File: config.mk
export PLATFORM = ihp-sg13g2
export DESIGN_NAME = keyenc_debounce
export DESIGN_NICKNAME = d
export VERILOG_FILES = /design/src/rtl/keyenc_debounce.sv
export SDC_FILE = /design/constraint.sdc
export NUM_CORES = 1
export LEC_CHECK = 0
export ABC_AREA = 1
export CORE_ASPECT_RATIO = 2
export CORE_MARGIN = 24
export CORE_UTILIZATION = 30
export CTS_CLUSTER_SIZE = 7
export DETAILED_ROUTE_END_ITERATION = 6
export DONT_BUFFER_PORTS = 1
export GPL_ROUTABILITY_DRIVEN = 1
export GPL_TIMING_DRIVEN = 1
export PLACE_DENSITY = 0.52
export SYNTH_ARGS = -nofsm -noshare
export SYNTH_HDL_FRONTEND = slang
export SYNTH_SLANG_ARGS = --single-unit
File: constraint.sdc
create_clock -name clk -period 1.68 [get_ports clk]
set_clock_uncertainty 0.05 [all_clocks]
set_input_delay 0.336 -clock clk [delete_from_list [all_inputs] [get_ports clk]]
set_output_delay 0.336 -clock clk [all_outputs]
set_load 0.01 [all_outputs]
File: src/rtl/keyenc_debounce.sv
// keyenc_debounce
//   Synchronises and debounces NKEYS raw key levels, priority-encodes the held
//   key (highest index wins), optionally auto-repeats, and hands each press or
//   repeat event to the consumer through a valid/ack handshake with a sticky
//   overrun flag.
//
// Ports
//   clk        system clock, rising edge
//   rst_n      asynchronous active-low reset
//   keys       raw asynchronous key levels, 1 = pressed
//   key_ack    consumer acknowledge, sampled while key_valid=1
//   key_in     debounced "a key is held" level
//   key_val    code of the accepted key; keeps its value after release
//   key_valid  an unconsumed event is pending
//   key_code   code carried by the pending event
//   overrun    sticky: an event was dropped while key_valid=1
//
// All outputs come straight from flops.
module keyenc_debounce #(
  parameter int NKEYS        = 16,
  parameter int VW           = 4,
  parameter int DB_CYCLES    = 4,
  parameter int CW           = 16,
  parameter int REPEAT_EN    = 1,
  parameter int REPEAT_DELAY = 8,
  parameter int REPEAT_RATE  = 3
) (
  input  logic             clk,
  input  logic             rst_n,
  input  logic [NKEYS-1:0] keys,
  input  logic             key_ack,
  output logic             key_in,
  output logic [VW-1:0]    key_val,
  output logic             key_valid,
  output logic [VW-1:0]    key_code,
  output logic             overrun
);

  localparam logic [CW-1:0] DB_LAST  = CW'(DB_CYCLES - 1);
  localparam logic [CW-1:0] DLY_LAST = CW'(REPEAT_DELAY - 1);
  localparam logic [CW-1:0] RTE_LAST = CW'(REPEAT_RATE - 1);

  typedef enum logic [1:0] {
    IDLE     = 2'd0,
    DB_PRESS = 2'd1,
    HELD     = 2'd2,
    DB_REL   = 2'd3
  } state_e;

  // --------------------------------------------------------------------------
  // Two-flop synchroniser, one lane per key
  // --------------------------------------------------------------------------
  logic [NKEYS-1:0] meta_q;
  logic [NKEYS-1:0] s_q;

  for (genvar k = 0; k < NKEYS; k++) begin : g_sync
    always_ff @(posedge clk or negedge rst_n) begin
      if (!rst_n) begin
        meta_q[k] <= 1'b0;
        s_q[k]    <= 1'b0;
      end else begin
        meta_q[k] <= keys[k];
        s_q[k]    <= meta_q[k];
      end
    end
  end

  // --------------------------------------------------------------------------
  // Priority encoder: later (higher) indices overwrite lower ones
  // --------------------------------------------------------------------------
  logic          any;
  logic [VW-1:0] code;

  assign any = |s_q;

  always_comb begin
    code = '0;
    for (int i = 0; i < NKEYS; i++) begin
      if (s_q[i]) code = VW'(i);
    end
  end

  // --------------------------------------------------------------------------
  // State
  // --------------------------------------------------------------------------
  state_e        state_q, state_d;
  logic [CW-1:0] cnt_q, cnt_d;
  logic [CW-1:0] rep_q, rep_d;
  logic          first_q, first_d;
  logic [VW-1:0] cand_q, cand_d;
  logic          key_in_q, key_in_d;
  logic [VW-1:0] key_val_q, key_val_d;
  logic          key_valid_q, key_valid_d;
  logic [VW-1:0] key_code_q, key_code_d;
  logic          overrun_q, overrun_d;

  logic          ev;
  logic [VW-1:0] ev_code;
  logic [CW-1:0] rep_last;

  // First repeat waits the long delay, later ones use the rate.
  assign rep_last = first_q ? DLY_LAST : RTE_LAST;

  // Debounce / hold FSM
  always_comb begin
    state_d   = state_q;
    cnt_d     = cnt_q;
    rep_d     = rep_q;
    first_d   = first_q;
    cand_d    = cand_q;
    key_in_d  = key_in_q;
    key_val_d = key_val_q;
    ev        = 1'b0;
    ev_code   = key_val_q;

    unique case (state_q)
      IDLE: begin
        if (any) begin
          state_d = DB_PRESS;
          cand_d  = code;
          cnt_d   = '0;
        end
      end

      DB_PRESS: begin
        if (!any || code != cand_q) begin
          state_d = IDLE;
        end else if (cnt_q == DB_LAST) begin
          state_d   = HELD;
          key_val_d = cand_q;
          key_in_d  = 1'b1;
          ev        = 1'b1;
          ev_code   = cand_q;
          rep_d     = '0;
          first_d   = 1'b1;
        end else begin
          cnt_d = cnt_q + CW'(1);
        end
      end

      HELD: begin
        if (!any || code != key_val_q) begin
          state_d = DB_REL;
          cnt_d   = '0;
        end else if (REPEAT_EN != 0) begin
          if (rep_q == rep_last) begin
            ev      = 1'b1;
            rep_d   = '0;
            first_d = 1'b0;
          end else begin
            rep_d = rep_q + CW'(1);
          end
        end
      end

      DB_REL: begin
        // A bounce back to the same key resumes holding without a new event;
        // any other key counts as release and must re-debounce from IDLE.
        if (any && code == key_val_q) begin
          state_d = HELD;
          rep_d   = '0;
        end else if (cnt_q == DB_LAST) begin
          state_d  = IDLE;
          key_in_d = 1'b0;
        end else begin
          cnt_d = cnt_q + CW'(1);
        end
      end

      default: state_d = IDLE;
    endcase
  end

  // Event handshake
  always_comb begin
    key_valid_d = key_valid_q;
    key_code_d  = key_code_q;
    overrun_d   = overrun_q;
    if (ev) begin
      if (!key_valid_q) begin
        key_valid_d = 1'b1;
        key_code_d  = ev_code;
      end else if (key_ack) begin
        // old event consumed this cycle, new one takes its place
        key_code_d = ev_code;
      end else begin
        overrun_d = 1'b1;
      end
    end else if (key_ack) begin
      key_valid_d = 1'b0;
      overrun_d   = 1'b0;
    end
  end

  always_ff @(posedge clk or negedge rst_n) begin
    if (!rst_n) begin
      state_q     <= IDLE;
      cnt_q       <= '0;
      rep_q       <= '0;
      first_q     <= 1'b0;
      cand_q      <= '0;
      key_in_q    <= 1'b0;
      key_val_q   <= '0;
      key_valid_q <= 1'b0;
      key_code_q  <= '0;
      overrun_q   <= 1'b0;
    end else begin
      state_q     <= state_d;
      cnt_q       <= cnt_d;
      rep_q       <= rep_d;
      first_q     <= first_d;
      cand_q      <= cand_d;
      key_in_q    <= key_in_d;
      key_val_q   <= key_val_d;
      key_valid_q <= key_valid_d;
      key_code_q  <= key_code_d;
      overrun_q   <= overrun_d;
    end
  end

  assign key_in    = key_in_q;
  assign key_val   = key_val_q;
  assign key_valid = key_valid_q;
  assign key_code  = key_code_q;
  assign overrun   = overrun_q;

endmodule

# Yosys cells after proc, flatten, opt, wreduce, memory -nomap -nowiden
# Index checks and enable logic that the tools add are counted.
[totals]
regBits = 82
latchBits = 0
mem_bits_rw = 0
rom_bits = 0
input_bits = 19
output_inout_bits = 11
elab_cells = 142
n_memories = 0
[op_classes]
n_addsub = 2
multipliers = 0
n_div = 0
order_cmp = 0
n_eq_ne = 22
shifts = 0
muxes = 58
n_bitwise = 0
reduce_logical = 18
[op_table]
columns = ["cell", "count"]
rows = [
  ["two-way mux 16 bit", 10],
  ["two-way mux 4 bit", 19],
  ["case mux 16 bit (4 select lines)", 1],
  ["case mux 16 bit (3 select lines)", 1],
  ["adder 16 x 1 -> 16 bit (second input constant)", 2],
  ["inequality test 2 bit (second input constant)", 12],
  ["equality test 16 x 2 -> 1 bit (second input constant)", 1],
  ["equality test 16 x 3 -> 1 bit", 1],
  ["two-way mux 1 bit", 16],
  ["OR reduction 16 bit", 1],
  ["AND reduction 5 bit", 3],
  ["two-way mux 2 bit", 6],
  ["inequality test 4 bit", 2],
  ["case mux 2 bit (4 select lines)", 1],
  ["AND reduction 4 bit", 2],
  ["inequality test 3 bit (second input constant)", 2],
  ["case mux 1 bit (2 select lines)", 3],
  ["nonzero test 2 bit", 3],
  ["equality test 2 bit (second input constant)", 2],
  ["equality test 4 bit", 1],
  ["AND reduction 2 bit", 2],
  ["two-way mux 3 bit", 1],
  ["AND reduction 3 bit", 1],
  ["nonzero test 3 bit", 1],
  ["other kinds (5)", 6],
]

# Depth between registers and ports, before layout
# Gate-level depths: netlist of run 1.
[depth]
depth_word = 21
mapped_depth = 25

# Worst setup path before layout of run 1
# Ideal clock, no wire load.
[synth_timing]
path_type = "register to register"
startpoint = "reg cnt_q[0]"
endpoint = "reg cnt_q[15]"
t_arrival_ns = 1.436
path_slack_ns = 0.075
path_stages_with_launch = 23
n_path_buf = 0
period_less_slack_ns = 1.605
cell_sequence = "dfrbpq_1 nand2_2 inv_2 nand2_2 nor2b_2 nand2_2 nor2b_2 nand2_2 nor2b_2 nand2_2 nor2b_2 nand2_1 inv_2 nand2_2 inv_2 nand2_2 inv_2 nand2_2 nor2_2 nand2_1 a21oi_1 nand3_1 nand2_2"
[synth_via]
elab_chain_cells = 4
[synth_rtl]
columns = ["element", "line", "source"]
rows = [
  ["from (decl)", "87", "logic [CW-1:0] cnt_q, cnt_d;"],
  ["from (signal assigned)", "209", "cnt_q <= cnt_d;"],
  ["adder 16 x 1 -> 16 bit / equality test 16 x 2 -> 1 bit (equally long branches)", "n/a", ""],
  ["two-way mux 16 bit *", "128, 162", ""],
  ["two-way mux 16 bit (on tied branches)", "159, 126", ""],
  ["case mux 16 bit (4 select lines) *", "116", "unique case (state_q)"],
]
# Mark *: on every way between the ends. The rest lies on a longest branch, timed or not. The select of a mux whose other input is x is not followed.
# A chain may end at the register's enable or synchronous reset.

# Worst setup path in the final report of run 1
[layout_timing]
startpoint = "reg s_q[5]"
endpoint = "reg cnt_q[0]"
[layout_via]
elab_chain_cells = 15
[layout_rtl]
columns = ["element", "line", "source"]
rows = [
  ["from (decl)", "54", "logic [NKEYS-1:0] s_q;"],
  ["from (signal, indexed assignment)", "63", "s_q[k] <= meta_q[k];"],
  ["two-way mux 4 bit (11 in series)", "79", "if (s_q[i]) code = VW'(i);"],
  ["equality test 4 bit, or another cell as far along", "159", "if (any && code == key_val_q) begin"],
  ["logical AND 1 bit, or another cell as far along", "159", ""],
  ["inequality test 2 bit (no line)", "n/a", ""],
  ["AND reduction 4 bit (no line) *", "n/a", ""],
]
# Mark *: on every way between the ends. The rest lies on a longest branch, timed or not.

==> results of run 1 <==
[sequential cells by signal (all words and copies together) (netlist names)]
register	count
first_q	1
key_code	4
key_val	4
key_valid	1
meta_q	16
state_q	2
cand_q	4
s_q	16
overrun	1
cnt_q	16
key_in	1
rep_q	16
[cell type report]
| type | instances | area (µm²) |
|---|---|---|
| Multi-Input combinational cell | 283 | 2770 |
| Clock buffer | 25 | 764 |
| Fill cell | 1452 | 14300 |
| Clock inverter | 2 | 10.9 |
| Inverter | 56 | 347 |
| Timing Repair Buffer | 85 | 787 |
| Sequential cell | 82 | 4020 |
[where the power goes]
group	total, mW	internal [mW]	switching, mW
Sequential	2.96	2.87	0.0950
Clock	2.08	1.43	0.644
Combinational	0.764	0.324	0.440
[worst paths after layout]
kind	to	slack (ns)	cells past startpoint
setup reg to reg	cnt_q[0]	-0.07	18
min in group asynchronous	overrun	0.11	0
hold reg to reg	s_q[11]	0.14	0
hold / removal	meta_q[0]	0.03	0
max in group asynchronous	cnt_q[0]	1.40	0
setup / recovery	cnt_q[0]	-0.07	18
[critical path, cell delays in order (launching register included)]
cell and delay, ns:
dfrbpq_1 0.17, inv_2 0.04, nand2_2 0.05, o21ai_1 0.11, nand3_1 0.09, nand3_1 0.06
nand3_1 0.12, nand3_1 0.10, buf_1 0.09, o21ai_1 0.07, a21oi_2 0.08, nand2_1 0.07
nand2_1 0.05, nand2_2 0.06, nor2b_2 0.11, nand2_2 0.12, buf_8 0.12, nor2b_1 0.05
nor2_1 0.03
[cell usage after synthesis (all sizes together)]
| master | instances | area share, % |
|---|---|---|
| a21oi | 25 | 3.3 |
| and2 | 2 | 0.26 |
| buf | 8 | 1.6 |
| dfrbpq | 82 | 57 |
| inv | 56 | 4.6 |
| nand2 | 106 | 13 |
| nand2b | 3 | 0.54 |
| nand3 | 31 | 4.0 |
| nand3b | 3 | 0.54 |
| nand4 | 4 | 0.62 |
| nor2 | 40 | 4.6 |
| nor2b | 12 | 1.8 |
| nor3 | 19 | 2.5 |
| nor4 | 9 | 1.8 |
| o21ai | 25 | 3.2 |
| xnor2 | 2 | 0.41 |
| xor2 | 2 | 0.41 |
[cell families (layout without fill, tap and decap cells)]
kind of cell / after synthesis / after routing
AOI/OAI and AO/OA: 50 / 50
xor gates and xnor gates: 4 / 4
buffers and inverters: 64 / 168
DFF: 82 / 82
and+or+nand+nor: 229 / 229
[metal layers]
| layer | vias to the layer above | wire length, µm | GRT usage, % |
|---|---|---|---|
| Metal5 | - | 0 | 0 |
| Metal3 | 41 | 4010 | 4.74 |
| Metal4 | 0 | 238 | 0 |
| Metal2 | 1310 | 7940 | 12.8 |
| Metal1 | 1670 | - | - |
[what timing repair did]
item | 4_1_cts | 5_1_grt
setup endpoints to repair | 44 | 46
gates cloned | 0 | 0
pin swaps | 7 | 12
endpoints found under the hold margin | 0 | 0
hold buffers | 0 | 0
gates resized for setup | 29 | 26
setup buffers | 10 | 9
==> impl_results.rst, run 1 <==
.. list-table::
   :header-rows: 1

   * - Metric
     - Value
   * - Commonest non-fill, non-tap cell in the layout
     - dfrbpq_1
   * - Startpoint types
     - register
   * - Global route total overflow
     - 0
   * - Classification of the worst setup path
     - register to register
   * - CP Launch Point
     - s_q[5]
   * - Data arrival time of the critical path
     - 1.86 ns
   * - I/O pin cnt
     - 30
   * - Number of nets in the synthesized netlist
     - 448
   * - Vias after detailed routing
     - 3021
   * - Layout Utilization
     - 37.9%
   * - Number of max-cap violations
     - 0
   * - Tap cell count
     - 0
   * - Hold slack final
     - 0.0323 ns
   * - Critical path fanouts, max
     - 7
   * - Final ANT Viol Nets
     - 0
   * - Final hold viol count
     - 0
   * - Mux contribution to synthesized area
     - 0%
   * - Nature of the critical path endpoint
     - register
   * - Max-slew headroom
     - approximately 90%
   * - Ratio of cells with drive above 1 in the final layout
     - just under 30%
   * - Commonest cells after routing, fill and taps aside
     - 81 x dfrbpq_1, 67 x buf_1, 65 x nand2_2
   * - Average detailed-routed wire length per instance
     - 22.9 µm
   * - Max clock buf depth
     - 3
   * - Final weighted congestion in routability-driven placement
     - around 0.46
   * - Slack of the critical path
     - -0.0712 ns
   * - Dominant combinational cell family by area after synthesis
     - simple AND/OR/NAND/NOR gates
   * - Period minus WS final
     - roughly 1.8 ns
   * - Number of rows in the core area
     - 56
   * - Pre-antenna DRT Iters
     - 4
   * - Die Footprint
     - 41500 µm²
   * - Worst min-delay path category
     - input pin to register
   * - Num CTS Buffers
     - 25
   * - Die height
     - 265 µm
   * - Largest net degree at the start of global routing
     - 83
   * - Number of flip-flops and latches in the synthesized netlist
     - 82
   * - Result of the run
     - finished, violations left
   * - PnR Total Power
     - 5.80 mW
   * - Fmax achieved
     - between 0.5 and 0.6 GHz
   * - TritonCTS Sinks
     - 82
   * - RSZ-0062 raised after global routing
     - true
   * - Via count of the first global-routing pass
     - just under 3000
   * - Sum Neg Setup Slack
     - -1.77 ns
   * - TritonCTS clock tree
     - built
   * - Power density over the cells
     - 667 nW/µm²
   * - Library cell used as clock root buffer
     - buf_8
   * - Core box area
     - ~23000 µm²
   * - Width of the die
     - 157 µm
   * - Placed Instances
     - about 490
   * - Leakage power of the design
     - 943 nW
   * - Number of DRC markers in iteration 0
     - 122
   * - Area Overhead vs Synth
     - 22.8%
   * - Setup-violating endpoint count in the final report
     - 37
   * - Final std cells w/o fill
     - 533
   * - Mean instance size in the synthesized netlist
     - 16.5 µm²
   * - Part of the cycle the worst path needs
     - 104%
   * - Detail Placement HPWL
     - 8.87 mm
   * - Post-synth cell types
     - 28
   * - Starting density of the core
     - 30.8%
   * - Failing checks
     - negative setup slack
   * - Synthesis Warnings
     - 1
   * - Setup slack at placement
     - -0.223 ns
   * - Hold Path Origin
     - keys[0]
   * - Port buffer count
     - 0
   * - Final number of max-transition violations
     - 0
   * - Netlist area before placement
     - 7080 µm²
   * - ANT cells
     - 0
   * - Gate count of the mapped netlist
     - 429
   * - Detailed-route wire length
     - roughly 12 mm
   * - Number of vias per cell
     - 5.67
   * - XOR/XNOR share of the synthesized area
     - 0.820%
   * - Area share of and/or/nand/nor cells after synthesis
     - 29.7%
   * - Wire length of the first global-routing pass
     - 19.7 mm
   * - DP Area
     - ~7600 µm²
   * - Detailed-route DRC error count
     - 0
   * - Largest vdd supply drop
     - 10900 µV
   * - Initial antenna violation count
     - 0
   * - Post-route cell area
     - around 8700 µm²
   * - Clk Latency, worst-skew pair
     - 0.28 ns
   * - Total routing resource utilization after global routing
     - 4.17%
   * - Post-synthesis compound-gate area fraction
     - ~6.5%
   * - Measured slew at the worst slew-check pin
     - 0.260 ns
   * - Post-layout nets
     - 552
   * - Reg2reg start
     - s_q[5]
   * - Fraction of the yosys area taken by sequential cells
     - 56.7%
   * - Max-fanout violation count
     - 0
   * - CTS clock-pin slew for the worst setup and hold paths
     - 0.03 ns
   * - Worst Path Required
     - 1.79 ns
   * - H-tree depth reported by CTS
     - 4
(Power assumes the default switching activity.)
==> run 2, diff against run 1 <==
--- a/config.mk
+++ b/config.mk
@@ -18,3 +18,4 @@
 export SYNTH_ARGS = -nofsm -noshare
 export SYNTH_HDL_FRONTEND = slang
 export SYNTH_SLANG_ARGS = --single-unit
+export TNS_END_PERCENT = 30
==> run 2 against run 1 <==
Fmax fell by 1.0%. Clock power about the same. Cell area rose by 0.52%. Sequential power hardly changed. Cell count rose by 0.94%. Via count down 0.20%. Count of clock-buffer cells in the layout unchanged. The flow still finishes with violations (negative setup slack). Critical path depth up 1. Sequential share of layout area down 0.24 points. Non-clock buffer count rose by 5. Global-route usage is essentially flat. Critical endpoint is now state_q[1]. Highest routed layer unchanged.
==> impl_results.rst, run 2 (synthesized netlist as in run 1, its figures left out) <==
.. list-table::
   :header-rows: 1

   * - Metric
     - Value
   * - Result of the run
     - finished, violations left
   * - Failing checks
     - negative setup slack
   * - Fmax achieved
     - 0.565 GHz
   * - TritonCTS clock tree
     - built
   * - Final hold viol count
     - 0
   * - Layout Utilization
     - roughly two fifths
   * - DP Area
     - 7570 µm²
   * - Max-slew headroom
     - 89.7%
   * - Power density over the cells
     - 666 nW/µm²
   * - TritonCTS Sinks
     - 82
   * - Max-fanout violation count
     - 0
   * - Width of the die
     - 157 µm
   * - Tap cell count
     - 0
   * - Total routing resource utilization after global routing
     - 4.17%
   * - Worst Path Required
     - 1.79 ns
   * - Max clock buf depth
     - 3
   * - Final weighted congestion in routability-driven placement
     - roughly 0.46
   * - Post-layout nets
     - 557
   * - Detailed-route DRC error count
     - 0
   * - Setup-violating endpoint count in the final report
     - 39
   * - Die height
     - around 270 µm
   * - Setup slack at placement
     - -0.223 ns
   * - Die Footprint
     - 41500 µm²
   * - Number of max-cap violations
     - 0
   * - Via count of the first global-routing pass
     - 2989
   * - Critical path fanouts, max
     - 3
   * - Commonest non-fill, non-tap cell in the layout
     - dfrbpq_1
   * - Final ANT Viol Nets
     - 0
   * - Clk Latency, worst-skew pair
     - 0.28 ns
   * - Detailed-route wire length
     - 12.2 mm
   * - Global route total overflow
     - 0
   * - Port buffer count
     - 0
   * - Commonest cells after routing, fill and taps aside
     - 81 x dfrbpq_1, 72 x buf_1, 71 x nand2_2
   * - H-tree depth reported by CTS
     - 4
   * - Sum Neg Setup Slack
     - -2.23 ns
   * - Num CTS Buffers
     - 25
   * - Startpoint types
     - register
   * - Part of the cycle the worst path needs
     - 105%
   * - PnR Total Power
     - 5.83 mW
   * - Wire length of the first global-routing pass
     - 19.7 mm
   * - ANT cells
     - 0
   * - Classification of the worst setup path
     - register to register
   * - Library cell used as clock root buffer
     - buf_8
   * - Nature of the critical path endpoint
     - register
   * - Initial antenna violation count
     - 0
   * - Leakage power of the design
     - 939 nW
   * - CTS hold repair buffers
     - 0
   * - Number of rows in the core area
     - 56
   * - Data arrival time of the critical path
     - 1.88 ns
   * - RSZ-0062 raised after global routing
     - true
   * - Core box area
     - 23000 µm²
   * - CTS clock-pin slew for the worst setup and hold paths
     - around 0.030 ns
   * - CP Launch Point
     - s_q[5]
   * - Pre-antenna DRT Iters
     - 4
   * - Number of vias per cell
     - approximately 5.6
   * - Ratio of cells with drive above 1 in the final layout
     - 30.3%
   * - Area Overhead vs Synth
     - 23.5%
   * - Final number of max-transition violations
     - 0
   * - Starting density of the core
     - 30.8%
   * - Hold Path Origin
     - keys[0]
   * - Largest net degree at the start of global routing
     - 83
   * - Number of DRC markers in iteration 0
     - 141
   * - Reg2reg start
     - s_q[5]
   * - Measured slew at the worst slew-check pin
     - 0.258 ns
   * - Period minus WS final
     - 1.77 ns
   * - Worst min-delay path category
     - input pin to register
   * - Vias after detailed routing
     - 3015
   * - Detail Placement HPWL
     - just under 9 mm
   * - Average detailed-routed wire length per instance
     - 22.7 µm
   * - I/O pin cnt
     - 30
   * - Largest vdd supply drop
     - 10500 µV
   * - Post-route cell area
     - between 8000 and 9000 µm²
   * - Slack of the critical path
     - -0.0888 ns
[run 2: report_power, final]
part           internal [mW]  switching, mW  total, mW
combinational          0.338          0.449      0.787
sequential              2.87         0.0961       2.96
clock                   1.43          0.642       2.07
[run 2: final cells by class]
type                       count  area, µm²
timing repair buffer          90        818
inverter                      56        341
clock inverter                 2       10.9
multi-input combinational    283       2790
fill                        1458      14200
clock buffer                  25        764
sequential                    82       4020
[run 2: layer usage]
| metal | vias to the layer above | part of all wire [%] | global-route usage, % | routed length [µm] |
|---|---|---|---|---|
| Metal1 | 1676 | - | - | - |
| Metal3 | 38 | 33 | 4.72 | 4020 |
| Metal4 | 0 | 1.6 | 0 | 190 |
| Metal2 | 1301 | 66 | 12.9 | 8030 |
| Metal5 | - | 0 | 0 | 0 |
[run 2: worst max-delay path: stages (launching register included)]
cell and delay, ns:
dfrbpq_1 0.17, inv_2 0.04, nand2_2 0.05, o21ai_1 0.11
nand3_1 0.09, nand3_1 0.06, nand3_1 0.12, nand3_1 0.10
buf_1 0.09, o21ai_1 0.07, a21oi_2 0.09, buf_1 0.08
buf_1 0.06, buf_1 0.06, nand3_1 0.10, buf_1 0.11
nand2_1 0.04, a21oi_1 0.06, nand3_1 0.04, nand2_1 0.06
[run 2: what timing repair did]
item / in CTS / in global routing
endpoints found under the setup margin: 44 / 46
setup buffers: 10 / 8
resized for setup: 26 / 36
pin swaps: 5 / 14
[run 2: final timing paths]
kind	end	slack [ns]	cells past startpoint
min	meta_q[0]	0.03	0
max	state_q[1]	-0.09	19
min reg2reg	s_q[11]	0.14	0
max in group asynchronous	cnt_q[0]	1.39	0
min in group asynchronous	overrun	0.11	0
max reg2reg	state_q[1]	-0.09	19
[run 2: per-stage QoR]
step,instances,hold slack [ns]
floorplan,429,0.134
global placement,494,0.134
detailed placement,494,0.136
CTS,531,0.0147
global route,538,0.00321
finish,538,0.0332
==> run 3, diff against run 2 <==
--- a/config.mk
+++ b/config.mk
@@ -5,7 +5,7 @@
 export SDC_FILE = /design/constraint.sdc
 export NUM_CORES = 1
 export LEC_CHECK = 0
-export ABC_AREA = 1
+export ABC_AREA = 0
 export CORE_ASPECT_RATIO = 2
 export CORE_MARGIN = 24
 export CORE_UTILIZATION = 30
==> run 3 against run 2 <==
The flow finishes with violations (max-fanout violations, negative setup slack). Combinational power grew 24%. Cell count shrank 1.3%. Fmax grew 3.9%. Cell area grew 2.9%. Sequential share of layout area shrank 1.3 points. Power grew 4.5%.
==> impl_results.rst, run 3 <==
.. list-table::
   :header-rows: 1

   * - Metric
     - Value
   * - Detail Placement HPWL
     - 9.52 mm
   * - Most used flip-flop cell after synthesis
     - dfrbpq_1
   * - Detailed-route wire length
     - 13.5 mm
   * - Setup slack at placement
     - -0.0464 ns
   * - Worst min-delay path category
     - input pin to async pin
   * - Fraction of the yosys area taken by sequential cells
     - between 50% and 60%
   * - Clk Latency, worst-skew pair
     - 0.30 ns
   * - Largest net degree at the start of global routing
     - 83
   * - Sum Neg Setup Slack
     - -0.135 ns
   * - Number of rows in the core area
     - 57
   * - Worst Path Required
     - 1.79 ns
   * - Setup-violating endpoint count in the final report
     - 11
   * - Leakage power of the design
     - 965 nW
   * - Gate count of the mapped netlist
     - just over 400
   * - Initial antenna violation count
     - 0
   * - Synthesis Warnings
     - 1
   * - Data arrival time of the critical path
     - 1.82 ns
   * - Worst stage delay on the critical path
     - 0.17 ns
   * - ANT cells
     - 0
   * - Part of the cycle the worst path needs
     - 101%
   * - Total routing resource utilization after global routing
     - 4.50%
   * - H-tree depth reported by CTS
     - 4
   * - Port buffer count
     - 0
   * - Critical path fanouts, max
     - 7
   * - I/O pin cnt
     - 30
   * - Netlist area before placement
     - 7180 µm²
   * - CTS clock-pin slew for the worst setup and hold paths
     - roughly 0.030 ns
   * - Startpoint types
     - register
   * - Number of DRC markers in iteration 0
     - 224
   * - Post-synth cell types
     - 31
   * - Ratio of cells with drive above 1 in the final layout
     - around a tenth
   * - Average detailed-routed wire length per instance
     - ~25 µm
   * - Number of vias per cell
     - roughly 6.2
   * - DP Area
     - around 7700 µm²
   * - Largest vdd supply drop
     - 4100 µV
   * - CP bufs+invs
     - 5
   * - TritonCTS Sinks
     - slightly above 80
   * - Die height
     - 267 µm
   * - Measured slew at the worst slew-check pin
     - 0.279 ns
   * - Post-route cell area
     - 9000 µm²
   * - Result of the run
     - finished, violations left
   * - Top cell type's share of synthesized area
     - 55.9%
   * - Max-fanout violation count
     - 1
   * - CP top delay family
     - buffers and inverters
   * - Slack of the critical path
     - -0.0231 ns
   * - Max clock buf depth
     - 2
   * - Mean instance size in the synthesized netlist
     - around 17 µm²
   * - Dominant cell type by area after synthesis
     - dfrbpq_1
   * - Final weighted congestion in routability-driven placement
     - 0.490
   * - Starting density of the core
     - 30.6%
   * - Combined area of the multi-input logic cells
     - 3000 µm²
   * - Classification of the worst setup path
     - register to register
   * - Detailed-route DRC error count
     - 0
   * - Fmax achieved
     - about 0.6 GHz
   * - Core box area
     - 23500 µm²
   * - Wire length of the first global-routing pass
     - 21.1 mm
   * - Number of max-cap violations
     - 0
   * - Area Overhead vs Synth
     - 25.3%
   * - Number of cells on the critical path
     - 12
   * - TritonCTS clock tree
     - built
   * - Tap cell count
     - 0
   * - Crit-path cells
     - buf_2, or3_1, o21ai_1, buf_2, a221oi_1, buf_1, nor4_2, buf_1, nand2b_1, buf_8, o21ai_1, a22oi_1
   * - Cell count of the worst reg-to-reg path
     - 12
   * - Sequential cell area in the final layout
     - 4020 µm²
   * - Reg2reg start
     - s_q[11]
   * - Library cell used as clock root buffer
     - buf_8
   * - Power density over the cells
     - roughly 680 nW/µm²
   * - Number of flip-flops and latches in the synthesized netlist
     - 82
   * - Final hold viol count
     - 0
   * - Final ANT Viol Nets
     - 0
   * - Global route total overflow
     - 0
   * - Hold slack final
     - about 0.11 ns
   * - Die Footprint
     - 42000 µm²
   * - Filler cell count in the final layout
     - ~1400
   * - Pre-antenna DRT Iters
     - 4
   * - Nature of the critical path endpoint
     - register
   * - Max-slew headroom
     - 88.9%
   * - Final number of max-transition violations
     - 0
   * - CP Launch Point
     - s_q[11]
   * - Most frequently used cell type in the post-synthesis netlist
     - dfrbpq_1
   * - Number of nets in the synthesized netlist
     - 430
   * - Period minus WS final
     - between 1.5 and 2 ns
   * - Width of the die
     - 157 µm
   * - RSZ-0062 raised after global routing
     - true
   * - Via count of the first global-routing pass
     - ~3200
   * - Vias after detailed routing
     - about 3300
   * - Failing checks
     - max-fanout violations, negative setup slack
   * - Commonest cells after routing, fill and taps aside
     - 80 x dfrbpq_1, 70 x buf_1, 64 x o21ai_1
   * - Top post-synthesis cells by count
     - 82 x dfrbpq_1, 64 x o21ai_1, 30 x nor2_1
   * - Top area cells in the synthesized netlist
     - dfrbpq_1 56%, o21ai_1 8.1%, nand3_1 3.4%
   * - Slowest CP cell
     - dfrbpq_1
   * - Commonest non-fill, non-tap cell in the layout
     - dfrbpq_1
   * - Num CTS Buffers
     - 17
   * - Post-layout nets
     - 538
run 3: final timing paths:
check | to | slack, ns
setup / recovery | key_code[0] | -0.02
hold / removal | rep_q[10] | 0.11
setup reg to reg | key_code[0] | -0.02
hold reg to reg | s_q[0] | 0.14
max in group asynchronous | meta_q[15] | 1.38
min in group clk | overrun | 0.13
run 3: kinds of logic (layout without fill, tap and decap cells):
group | Yosys count | after routing | share of synthesized area [%]
and+or+nand+nor | 191 | 191 | 25.6
AOI/OAI and AO/OA | 98 | 98 | 13.3
DFF | 82 | 82 | 55.9
buffers and inverters | 34 | 154 | 3.71
muxes | 4 | 4 | 1.01
xor gates and xnor gates | 2 | 2 | 0.404
run 3: area by class of cell:
class	instances	area share (%)
clock inverters	14	0.847
repair buffers	104	11.6
inverters	19	1.15
flip-flops and latches	82	44.7
clock buffers	17	8.33
multi-input cells	295	33.4
run 3: what timing repair did:
action	4_1_cts	5_1_grt
setup buffers	3	7
resized for setup	10	17
pin swaps	10	44
endpoints found under the hold margin	11	5
hold buffers	11	5
setup endpoints to repair	37	43
run 3: power by group:
group / switching, mW / internal [mW]
clock network: 0.666 / 1.45
registers: 0.128 / 2.87
logic: 0.512 / 0.467
total: 1.31 / 4.78
run 3: worst reg2reg max path, delay by kind of cell (launching register included):
kind | cells | stage delay (ns)
flip-flops | 1 | 0.17
AO/OA/AOI/OAI | 4 | 0.42
AND/OR/NAND/NOR | 3 | 0.39
buffers and inverters | 5 | 0.54
run 3: routing by layer:
| metal | track usage (%) | up-vias | wire, µm |
|---|---|---|---|
| Metal2 | 12.8 | 1492 | 8290 |
| Metal5 | 0 | - | 8 |
| Metal4 | 0.0421 | 2 | 196 |
| Metal3 | 5.84 | 52 | 4980 |
| Metal1 | - | 1768 | - |
run 3: metrics by stage:
stage	power [mW]	util, %	std cells
after floorplan	3.55	-	411
after global placement	3.90	32.7	474
after detailed placement	3.91	32.7	474
after CTS	6.08	37.4	519
after global routing	6.33	38.3	531
final	6.09	38.3	531
